File: src/rtl/meas_fifo.sv
// meas_fifo: ordered measurement queue between the TDC core and the UART
// transmitter. A drain FSM launches one UART frame per stored word using the
// transmitter's start-pulse / busy handshake. Overflow drops are counted
// (saturating) and flagged (sticky until cleared).
//
// state     | meaning
// ----------+-----------------------------------------------------------
// IDLE      | wait for a stored word and an idle UART; pop on exit
// LAUNCH    | popped word sits in out_data; raise out_start, arm timer
// WAIT_BUSY | wait for UART busy; give up (word counts as sent) on timeout
// WAIT_DONE | UART transmitting; return to IDLE when busy drops

module meas_fifo #(
   parameter int WIDTH        = 40,
   parameter int DEPTH        = 16,
   parameter int BUSY_TIMEOUT = 4
) (
   input  logic                     clk,
   input  logic                     rst,
   input  logic [WIDTH-1:0]         in_data,
   input  logic                     in_valid,
   output logic [WIDTH-1:0]         out_data,
   output logic                     out_start,
   input  logic                     out_busy,
   output logic [$clog2(DEPTH):0]   level,
   output logic                     full,
   output logic                     empty,
   output logic [15:0]              drop_count,
   output logic                     overflow,
   input  logic                     clr_overflow
);

   localparam int AW = $clog2(DEPTH);
   localparam int LW = AW + 1;
   localparam int TW = $clog2(BUSY_TIMEOUT + 1);

   typedef enum logic [1:0] {IDLE, LAUNCH, WAIT_BUSY, WAIT_DONE} state_t;

   logic [WIDTH-1:0] mem_q [DEPTH];
   logic [AW-1:0]    wr_ptr_q, rd_ptr_q;
   logic [LW-1:0]    level_q, level_d;
   logic             full_q, empty_q;
   logic [15:0]      drop_count_q;
   logic             overflow_q;
   state_t           state_q;
   logic [WIDTH-1:0] out_data_q;
   logic             out_start_q;
   logic [TW-1:0]    tmr_q;
   logic             pop, push_ok, drop;

   // Handshake decode: pop only on IDLE->LAUNCH; a pop frees a slot for a same-cycle push.
   always_comb begin
      pop     = (state_q == IDLE) && (level_q != '0) && !out_busy;
      push_ok = in_valid && ((level_q != LW'(DEPTH)) || pop);
      drop    = in_valid && !push_ok;
      level_d = level_q;
      if (push_ok && !pop)
         level_d = level_q + LW'(1);
      else if (!push_ok && pop)
         level_d = level_q - LW'(1);
   end

   // Storage array; contents need no reset since level gates every read.
   always_ff @(posedge clk) begin
      if (push_ok)
         mem_q[wr_ptr_q] <= in_data;
   end

   // Pointers, occupancy and flags registered from the next level.
   always_ff @(posedge clk or posedge rst) begin
      if (rst) begin
         wr_ptr_q <= '0;
         rd_ptr_q <= '0;
         level_q  <= '0;
         full_q   <= 1'b0;
         empty_q  <= 1'b1;
      end else begin
         if (push_ok)
            wr_ptr_q <= wr_ptr_q + AW'(1);
         if (pop)
            rd_ptr_q <= rd_ptr_q + AW'(1);
         level_q <= level_d;
         full_q  <= (level_d == LW'(DEPTH));
         empty_q <= (level_d == '0);
      end
   end

   // Drop accounting; a drop in the same cycle as a clear wins.
   always_ff @(posedge clk or posedge rst) begin
      if (rst) begin
         drop_count_q <= '0;
         overflow_q   <= 1'b0;
      end else if (drop) begin
         overflow_q <= 1'b1;
         if (clr_overflow)
            drop_count_q <= 16'd1;
         else if (drop_count_q != 16'hFFFF)
            drop_count_q <= drop_count_q + 16'd1;
      end else if (clr_overflow) begin
         drop_count_q <= '0;
         overflow_q   <= 1'b0;
      end
   end

   // Drain FSM with registered out_data/out_start and a down-counting busy timeout.
   always_ff @(posedge clk or posedge rst) begin
      if (rst) begin
         state_q     <= IDLE;
         out_data_q  <= '0;
         out_start_q <= 1'b0;
         tmr_q       <= '0;
      end else begin
         out_start_q <= 1'b0;
         case (state_q)
            IDLE: begin
               if (pop) begin
                  out_data_q <= mem_q[rd_ptr_q];
                  state_q    <= LAUNCH;
               end
            end
            LAUNCH: begin
               out_start_q <= 1'b1;
               tmr_q       <= TW'(BUSY_TIMEOUT - 1);
               state_q     <= WAIT_BUSY;
            end
            WAIT_BUSY: begin
               if (out_busy)
                  state_q <= WAIT_DONE;
               else if (tmr_q == '0)
                  state_q <= IDLE;
               else
                  tmr_q <= tmr_q - TW'(1);
            end
            WAIT_DONE: begin
               if (!out_busy)
                  state_q <= IDLE;
            end
            default: state_q <= IDLE;
         endcase
      end
   end

   assign out_data   = out_data_q;
   assign out_start  = out_start_q;
   assign level      = level_q;
   assign full       = full_q;
   assign empty      = empty_q;
   assign drop_count = drop_count_q;
   assign overflow   = overflow_q;

endmodule

File: config.mk
export PLATFORM = ihp-sg13g2
export DESIGN_NAME = meas_fifo
export DESIGN_NICKNAME = d
export VERILOG_FILES = /design/src/rtl/meas_fifo.sv
export SDC_FILE = /design/constraint.sdc
export NUM_CORES = 1
export LEC_CHECK = 0
export BUFFER_PORTS_ARGS = -buffer_cell sg13g2_buf_2
export CAP_MARGIN = 0
export CORE_MARGIN = 25
export CORE_UTILIZATION = 59
export CTS_BUF_LIST = sg13g2_buf_4 sg13g2_buf_8 sg13g2_buf_16
export DETAILED_ROUTE_END_ITERATION = 10
export PLACE_DENSITY = 0.78
export SYNTH_ARGS = -nofsm -noshare
export SYNTH_HDL_FRONTEND = slang
export SYNTH_SLANG_ARGS = --single-unit
File: constraint.sdc
create_clock -name clk -period 2.2 [get_ports clk]
set_input_delay 0.22 -clock clk [delete_from_list [all_inputs] [get_ports clk]]
set_output_delay 0.22 -clock clk [all_outputs]
set_load 0.02 [all_outputs]
==> results.ini, run 1 <==
[clock_network]
postCtsSetupRepairBufs = 0
cts.path.max_buffers = 3
cts.clk_slew.worst_paths_ns = 0.02
cts_htree_levels = 4
cts_tree = done
cts_resized = 0
insertion_delay_ns = 0.34
cts_hold_buf = 0
cts_made_buffers = 107
ctsRootBufferMaster = buf_16
cts_sinks = 718

[critical_path]
start_kind = flip-flop
cp.required_ns = 2.42
path_cells = or3_1 -> nand4_1 -> and4_1 -> nand3_1 -> buf_1 -> buf_8 -> mux2_1
critPathTopFamily = simple AND/OR/NAND/NOR gates
critPathSlowestCell = nand4_1
crit_fanout = 8
timing.rr.end = mem_q[12][15]
ff2ff_path_depth = 7
r2r_slack_ns = 0.22
max_stage_delay_ns = 0.40
reg2reg_from = state_q[0]
cp-end-kind = flip-flop
crit_buf_inv = 2
path_class = flip-flop to flip-flop
arrival_ns = 2.20

[die]
io_pins = 110
die_y_um = 372
fp.dieW_um = 372
core_area_mm2 = 0.102
dieArea_mm2 = 0.138
floorplan.initialDensity_pct = 59.9
fp-row-count = 84
n_tap_cell = 0

[sta]
hold_viol = 0
setup_viol = 0
fanout_violations = 1
skew_ns = 0.00652
relSlewSlack_pct = 81.3
setup_tns_ns = 0
fin_crit_ns = 1.98
fmax_mhz = 505
rsz0062_at_grt = false
tightest_slew_ns = 0.470
min_period_over_period_pct = 90.1
slew_viol_final = 0

[worst_hold_path]
hold_depth = 2
holdCritStartpoint = in_data[38]
holdPathEnd = mem_q[11][38]
min_path_type = input pin to flip-flop

[detailed_routing]
wl_um = 107000
postRouteAntennaNets = 0
wl_per_cell_um = 34.0
drtIter0Drc = 1033
wl_metal2_um = 57000
drc_errors = 0
route.metal3.wl_um = 48200
viasPerCell = 6.22
dr_wl_metal4_um = 1730
firstDrtPassIters = 5
vias = 19600

[synthesis]
ys_warn_count = 1
ys.flop_type = dfrbpq_1
ys_seq_area_share_pct = 57.6
synth_most_common_cell = dfrbpq_1
synth-seq-cells = 718
ys_top_cells_by_count = 718 x dfrbpq_1, 681 x mux2_1, 160 x mux4_1
synth_largest_area_cell = dfrbpq_1
syn_inst = 2216
avgSynthCellArea_um2 = 27.5
syn_area_mm2 = 0.0610
yosysTopAreaCellShare_pct = 57.6
yosysUniqueCellTypes = 32
synth.area.top_cells = dfrbpq_1 58%, mux2_1 20%, mux4_1 10%, buf_8 2.5%, buf_1 1.5%

[status]
status = finished with violations
violations = fanout limit

[place]
place.gp.congestion = 0.500
dp_hpwl_um = 79600
io_buffers = 109
place_inst = 3034

[flow_run]
cap_viol_max_count = 0

[global_route]
grt_max_degree = 17
grt_use_total_pct = 10.0
antenna_found_initial = 0
overflow = 0
grt_pass1_wl_um = 163000
grt_pass1_vias = 21600

[power]
power_w = 0.0534
ir_drop_v = 0.0143
cellPowerDensity_mw_per_mm2 = 750
p_leak_nw = 2500

[final_layout]
fin_util_pct = 69.8
drive_gt1_share_pct = 10.5
fillers = 4091
diodes = 0
fin_nets = 3188
areaGrowthSynthToFinish_pct = 16.6
fin_cells = 3148

[report_power, final]
group / internal [W] / total [W] / switching, W
registers: 0.0261 / 0.0284 / 0.00225
logic: 0.00847 / 0.0137 / 0.00527
clock network: 0.00745 / 0.0113 / 0.00382
[cell type report]
type | instances | area, um^2 | area share (%)
Clock buffer | 113 | 5130 | 7.21
Clock inverter | 1 | 7.26 | 0.0102
Inverter | 9 | 49.0 | 0.0689
Multi-Input combinational cell | 1223 | 22200 | 31.3
Sequential cell | 718 | 35200 | 49.4
Tie cell | 640 | 4640 | 6.53
Timing Repair Buffer | 444 | 3900 | 5.48
[worst max-delay path by stage]
stage,startpoint,end,slack [ns],cells after the start
after floorplan,rst,drop_count[0],0.42,1
after global placement,out_busy,mem_q[12][12],0.26,8
after detailed placement,out_busy,mem_q[12][15],0.20,8
after CTS,state_q[0],mem_q[12][15],0.20,7
after global routing,state_q[0],mem_q[12][15],0.005,7
final,state_q[0],mem_q[12][15],0.22,7
[routing by layer]
layer   part of all wire, %  GRT usage [%]
Metal3                   45           16.5
Metal5               0.0019              0
Metal2                   53           24.3
Metal4                  1.6         0.0489
[metrics by stage]
step           hold WS, ns  worst slack, ns  area, um^2
3_5_place_dp         0.282            0.204       66000
5_1_grt            0.00278          0.00488       71100
4_1_cts             0.0183            0.200       71100
3_3_place_gp         0.278            0.261       66000
2_1_floorplan        0.276            0.418       65700
6_report            0.0760            0.218       71100
[cell families after synthesis]
family | share of synthesized area (%)
AO/OA/AOI/OAI | 3.23
XOR/XNOR | 0.262
buffers and inverters | 5.92
flip-flops | 57.6
multiplexers | 30.2
other | 0.0119
AND/OR/NAND/NOR | 2.72
[registers in the layout (all words and copies together) (netlist names)]
name / flops
drop_count: 16
empty: 1
full: 1
level: 5
mem_q: 640
out_data: 40
out_start: 1
overflow: 1
rd_ptr_q: 4
state_q: 2
tmr_q: 3
wr_ptr_q: 4
[layout by cell type (no fill, tap or decap), drive strengths merged]
| cell | instances |
|---|---|
| nor4 | 3 |
| or3 | 1 |
| nand4 | 6 |
| and3 | 4 |
| and2 | 4 |
| a22oi | 5 |
| nor2b | 7 |
| nand3 | 13 |
| nor2 | 24 |
| nand2 | 21 |
| a21oi | 59 |
| dfrbpq | 718 |
| nand2b | 46 |
| xnor2 | 11 |
| tiehi | 640 |
| a21o | 43 |
| o21ai | 92 |
| or2 | 4 |
| nor3 | 25 |
| or4 | 1 |
| mux4 | 160 |
| mux2 | 681 |
| buf | 557 |
| and4 | 13 |
| inv | 10 |
[worst register-to-register path: stages, from the launching register on]
cell      delay [ns]
dfrbpq_1        0.25
or3_1           0.14
nand4_1         0.40
and4_1          0.27
nand3_1         0.21
buf_1           0.25
buf_8           0.16
mux2_1          0.17
Note: power is estimated with default switching activity, not from simulation.
==> inputs of run 2 (changes only) <==
--- a/config.mk
+++ b/config.mk
@@ -9,8 +9,8 @@
 export CAP_MARGIN = 0
 export CORE_MARGIN = 25
 export CORE_UTILIZATION = 59
-export CTS_BUF_LIST = sg13g2_buf_4 sg13g2_buf_8 sg13g2_buf_16
 export DETAILED_ROUTE_END_ITERATION = 10
+export MAX_ROUTING_LAYER = Metal4
 export PLACE_DENSITY = 0.78
 export SYNTH_ARGS = -nofsm -noshare
 export SYNTH_HDL_FRONTEND = slang
==> run 2 against run 1 <==
Critical endpoint unchanged; clock-buffer cell count unchanged; critical path depth stayed put; largest power group unchanged; the run still ends with fanout limit unresolved; total power hardly changed; fmax rose by 1.5%; largest cell class unchanged; highest routed layer is now Metal4.
==> results.ini, run 2 (synthesis gave the netlist of run 1 again) <==
[clock_network]
cts_sinks = 718  ; unchanged
cts.clk_slew.worst_paths_ns = 0.02  ; about the same
cts.path.max_buffers = 3  ; unchanged
cts_tree = done
insertion_delay_ns = 0.35  ; about the same
cts_htree_levels = 4  ; unchanged
cts_hold_buf = 0  ; unchanged
cts_made_buffers = 107  ; unchanged
ctsRootBufferMaster = buf_16
postCtsSetupRepairBufs = 0  ; unchanged
cts_resized = 0  ; unchanged

[die]
die_y_um = 372  ; unchanged
n_tap_cell = 0  ; unchanged
floorplan.initialDensity_pct = 59.9  ; unchanged
core_area_mm2 = 0.102  ; unchanged
dieArea_mm2 = 0.138  ; unchanged
fp.dieW_um = 372  ; unchanged
fp-row-count = 84  ; unchanged
io_pins = 110  ; unchanged

[global_route]
grt_max_degree = 17  ; unchanged
grt_pass1_wl_um = 163000  ; +0.38%
grt_use_total_pct = 13.8  ; +3.8 points
overflow = 0  ; unchanged
grt_pass1_vias = 21700  ; +0.48%
antenna_found_initial = 0  ; unchanged

[power]
p_clk_share_pct = 21.1  ; about the same
switching_share_pct = 21.2  ; about the same
cellPowerDensity_mw_per_mm2 = 750  ; about the same
pwr-share-seq_pct = 53.2  ; about the same
power_w = 0.0534  ; about the same
ir_drop_v = 0.0143  ; about the same
p_switching_w = 0.0113  ; -0.11%
comb_power_share_pct = 25.7  ; about the same
power.internal_w = 0.0420  ; about the same
p_leak_nw = 2500  ; unchanged

[final_layout]
final_cell_mix = 718 x dfrbpq_1, 681 x mux2_1, 640 x tiehi
fillers = 4091  ; unchanged
drive_gt1_share_pct = 10.5  ; unchanged
largest_reg_flops = 640  ; unchanged
areaGrowthSynthToFinish_pct = 16.6  ; unchanged
fin_cells = 3148  ; unchanged
fin_nets = 3188  ; unchanged
regMostFlops = mem_q
design_area_mm2 = 0.0711  ; unchanged
layout_commonest_cell = dfrbpq_1
diodes = 0  ; unchanged
ff_latch_area_mm2 = 0.0352  ; unchanged
fin_util_pct = 69.8  ; unchanged
multi_input_area_mm2 = 0.0222  ; unchanged

[detailed_routing]
dr_wl_metal4_um = 1650  ; -4.6%
firstDrtPassIters = 5  ; unchanged
postRouteAntennaNets = 0  ; unchanged
wl_per_cell_um = 34.0  ; about the same
wl_metal2_um = 57200  ; +0.37%
vias = 19500  ; -0.34%
route.metal3.wl_um = 48100  ; -0.18%
wl_um = 107000  ; about the same
drc_errors = 0  ; unchanged
viasPerCell = 6.20  ; -0.34%
drtIter0Drc = 1074  ; +4.0%

[sta]
rsz0062_at_grt = false
setup_tns_ns = 0  ; unchanged
min_period_over_period_pct = 88.8  ; -1.3 points
setup_viol = 0  ; unchanged
fmax_mhz = 512  ; +1.5%
fanout_violations = 1  ; unchanged
fin_crit_ns = 1.95  ; -0.0290 ns
slew_viol_final = 0  ; unchanged
hold_viol = 0  ; unchanged
relSlewSlack_pct = 82.4  ; +1.2 points
skew_ns = 0.00894  ; +0.00242 ns
tightest_slew_ns = 0.440  ; -0.0291 ns

[critical_path]
arrival_ns = 2.17  ; -0.03 ns
crit_fanout = 8  ; unchanged
path_class = flip-flop to flip-flop
start_kind = flip-flop
cp.required_ns = 2.42  ; about the same
cp-end-kind = flip-flop

[worst_hold_path]
min_path_type = input pin to flip-flop

[place]
place.gp.congestion = 0.617  ; +23%
dpl-instance-area_mm2 = 0.0660  ; unchanged
io_buffers = 109  ; unchanged
dp_hpwl_um = 79600  ; unchanged
place_inst = 3034  ; unchanged

[flow_run]
cap_viol_max_count = 0  ; unchanged

[status]
violations = fanout limit
status = finished with violations

run 2: path summary, 6_finish.rpt:
kind                              from             to  slack, ns  cells past startpoint
max                         state_q[0]  mem_q[12][15]       0.25                      7
min                        in_data[37]  mem_q[11][37]       0.08                      2
max reg2reg                 state_q[0]  mem_q[12][15]       0.25                      7
min reg2reg                   overflow       overflow       0.29                      2
max in group asynchronous          rst   out_data[20]       1.40                      4
min in group asynchronous          rst    out_data[0]       0.44                      3
run 2: per-stage QoR:
step | worst slack, ns | hold WS (ns)
finish | 0.247 | 0.0778
global route | 0.00991 | 0.00806
CTS | 0.200 | 0.0183
detailed placement | 0.204 | 0.282
global placement | 0.261 | 0.278
floorplan | 0.418 | 0.276
run 2: layout make-up:
cell class | instances | share of cell area (%)
Sequential cell | 718 | 49.4
Multi-Input combinational cell | 1223 | 31.3
Tie cell | 640 | 6.53
Inverter | 9 | 0.0689
Clock buffer | 113 | 7.21
Timing Repair Buffer | 444 | 5.48
Clock inverter | 1 | 0.0102
run 2: per-layer routing:
| metal | vias up | share of wire, % | GRT usage, % |
|---|---|---|---|
| Metal1 | 10000 | - | - |
| Metal2 | 9216 | 53 | 24.3 |
| Metal3 | 262 | 45 | 16.5 |
| Metal4 | 0 | 1.5 | 0.0489 |
| Metal5 | - | 0 | - |
run 2: power groups by stage:
stage / combinational, W / clock, W / sequential [W]
floorplan: 0.0112 / 0 / 0.0277
global placement: 0.0134 / 0 / 0.0282
detailed placement: 0.0136 / 0 / 0.0285
CTS: 0.0138 / 0.0113 / 0.0284
global route: 0.0147 / 0.0118 / 0.0288
finish: 0.0137 / 0.0113 / 0.0284
run 2: critical path, stage by stage, from the launching register on:
cell,delay (ns)
dfrbpq_1,0.25
or3_1,0.14
nand4_1,0.38
and4_1,0.26
nand3_1,0.21
buf_1,0.25
buf_8,0.16
mux2_1,0.17
==> inputs of run 3 (changes only) <==
--- a/config.mk
+++ b/config.mk
@@ -6,12 +6,13 @@
 export NUM_CORES = 1
 export LEC_CHECK = 0
 export BUFFER_PORTS_ARGS = -buffer_cell sg13g2_buf_2
-export CAP_MARGIN = 0
+export CAP_MARGIN = 30
 export CORE_MARGIN = 25
-export CORE_UTILIZATION = 59
+export CORE_UTILIZATION = 40
 export DETAILED_ROUTE_END_ITERATION = 10
+export GPL_ROUTABILITY_DRIVEN = 1
 export MAX_ROUTING_LAYER = Metal4
-export PLACE_DENSITY = 0.78
+export PLACE_DENSITY = 0.55
 export SYNTH_ARGS = -nofsm -noshare
 export SYNTH_HDL_FRONTEND = slang
 export SYNTH_SLANG_ARGS = --single-unit
==> run 3 against run 2 <==
The run still ends with fanout limit unresolved; clock skew barely moved; setup slack worse by 0.054 ns; critical path type unchanged; largest power group unchanged; clock-buffer cell count did not move; non-clock buffer count rose by 3; critical endpoint is now mem_q[8][23]; critical path depth is 1 lower; largest cell class unchanged.
==> results.ini, run 3 (synthesis gave the netlist of run 1 again) <==
[sta]
relSlewSlack_pct = 74.2  ; -8.2 points
skew_ns = 0.00921  ; +0.000268 ns
fin_crit_ns = 2.01  ; +0.0537 ns
tightest_slew_ns = 0.646  ; +0.206 ns
fanout_violations = 1  ; unchanged
fmax_mhz = 498  ; -2.7%
slew_viol_final = 0  ; unchanged
setup_viol = 0  ; unchanged
setup_slack_ns = 0.193  ; -0.0537 ns
setup_tns_ns = 0  ; unchanged
hold_viol = 0  ; unchanged
min_period_over_period_pct = 91.2  ; +2.4 points
rsz0062_at_grt = false

[power]
pwr-share-seq_pct = 52.9  ; -0.3 points
power.internal_w = 0.0421  ; +0.24%
p_clk_share_pct = 21.3  ; +0.2 points
p_leak_nw = 5450  ; +120%
p_switching_w = 0.0113  ; +0.12%
cellPowerDensity_mw_per_mm2 = 748  ; -0.31%
ir_drop_v = 0.0103  ; -29%
switching_share_pct = 21.2  ; -0.021 points
comb_power_share_pct = 25.8  ; about the same

[critical_path]
arrival_ns = 2.23  ; +0.06 ns
cp-startpoint = level[0]
cp-end-kind = flip-flop
cp.required_ns = 2.43  ; about the same
reg2reg_from = level[0]
timing.rr.end = mem_q[8][23]
crit_fanout = 8  ; unchanged
path_class = flip-flop to flip-flop
start_kind = flip-flop
r2r_slack_ns = 0.19  ; -0.05 ns
ff2ff_path_depth = 6  ; -1

[place]
place_inst = 3030  ; -0.13%
place.gp.congestion = 0.578  ; -6.3%
dpl_worst_slack_ns = 0.128  ; -0.0759 ns
dp_hpwl_um = 82900  ; +4.1%
io_buffers = 109  ; unchanged

[die]
core_area_mm2 = 0.150  ; +47%
fp.dieW_um = 441  ; +19%
n_tap_cell = 0  ; unchanged
dieArea_mm2 = 0.194  ; +41%
die_y_um = 441  ; +19%
io_pins = 110  ; unchanged
fp-row-count = 102  ; +21%
floorplan.initialDensity_pct = 40.6  ; -19 points

[clock_network]
cts.clk_slew.worst_paths_ns = 0.02  ; about the same
ctsRootBufferMaster = buf_16
cts_tree = done
cts_sinks = 718  ; unchanged
cts_made_buffers = 107  ; unchanged
insertion_delay_ns = 0.35  ; about the same
cts_resized = 0  ; unchanged
cts_htree_levels = 4  ; unchanged
cts.path.max_buffers = 3  ; unchanged

[detailed_routing]
vias = 18900  ; -3.1%
wl_per_cell_um = 36.0  ; +6.0%
wl_um = 114000  ; +6.1%
drtIter0Drc = 826  ; -23%
drc_errors = 0  ; unchanged
firstDrtPassIters = 7  ; +2
viasPerCell = 6.00  ; -3.2%
postRouteAntennaNets = 0  ; unchanged

[final_layout]
diodes = 0  ; unchanged
multi_input_area_mm2 = 0.0222  ; unchanged
layout_commonest_cell = dfrbpq_1
ff_latch_area_mm2 = 0.0352  ; unchanged
fillers = 8124  ; +99%
areaGrowthSynthToFinish_pct = 17.2
fin_util_pct = 47.6  ; -22 points
regMostFlops = mem_q
fin_nets = 3191  ; +0.094%
drive_gt1_share_pct = 11.2  ; +0.75 points
largest_reg_flops = 640  ; unchanged
fin_cells = 3151  ; +0.095%
final_cell_mix = 718 x dfrbpq_1, 681 x mux2_1, 640 x tiehi

[global_route]
antenna_found_initial = 1  ; +1
overflow = 0  ; unchanged
grt_pass1_vias = 21300  ; -1.7%
grt_max_degree = 17  ; unchanged
grt_use_total_pct = 10.3  ; -3.5 points
grt_pass1_wl_um = 169000  ; +3.6%

[worst_hold_path]
holdCritStartpoint = in_data[7]
hold_depth = 2  ; unchanged
holdPathEnd = mem_q[5][7]
min_path_type = input pin to flip-flop

[status]
violations = fanout limit
status = finished with violations

[flow_run]
cap_viol_max_count = 0  ; unchanged

## run 3: cell types whose count changed in the layout (fill, tap and decap cells not counted)
cell,previous run,this run
buf_2,172,175
dlygate4sd3_1,0,7
buf_1,241,213
buf_8,15,30
buf_4,16,22
## run 3: cell type report
cell class                      instances  share of cell area, %
Sequential cell                       718                   49.2
Multi-Input combinational cell       1223                   31.1
Clock buffer                          113                   7.17
Tie cell                              640                   6.49
Timing Repair Buffer                  447                   5.98
Inverter                                9                 0.0685
Clock inverter                          1                 0.0101
## run 3: power by group through the flow
stage,clock network (W),logic [W],registers [W]
finish,0.0114,0.0138,0.0283
CTS,0.0115,0.0140,0.0284
floorplan,0,0.0112,0.0277
global placement,0,0.0138,0.0283
detailed placement,0,0.0139,0.0285
global route,0.0120,0.0149,0.0288
## run 3: metal layers
metal / global-route usage [%] / wire [um]
Metal5: - / 0
Metal4: 0.0127 / 856
Metal3: 12.7 / 52800
Metal2: 17.7 / 59900
## run 3: what timing repair did
action / CTS / global route
hold buffers: 7 / 0
endpoints found under the hold margin: 13 / 0
endpoints found under the setup margin: 0 / 0
setup buffers: 0 / 0
## run 3: worst max path at each step
stage / to / slack, ns
3_3_place_gp: mem_q[6][23] / 0.09
3_5_place_dp: mem_q[6][25] / 0.13
4_1_cts: mem_q[6][16] / 0.16
6_report: mem_q[8][23] / 0.19
5_1_grt: mem_q[6][25] / 0.02
2_1_floorplan: drop_count[0] / 0.42
## run 3: per-stage QoR
stage | area (um^2) | total power [W] | hold slack (ns)
after floorplan | 65700 | 0.0389 | 0.276
after global placement | 66300 | 0.0420 | 0.282
after detailed placement | 66300 | 0.0424 | 0.297
after CTS | 71500 | 0.0539 | 0.00846
after global routing | 71500 | 0.0557 | 0.00771
final | 71500 | 0.0535 | 0.0725
## run 3: critical path, stage by stage, from the launching register on
cell	delay (ns)
dfrbpq_1	0.22
nor2_2	0.13
nand4_1	0.43
and4_1	0.27
nand2_1	0.38
buf_4	0.27
mux2_1	0.18
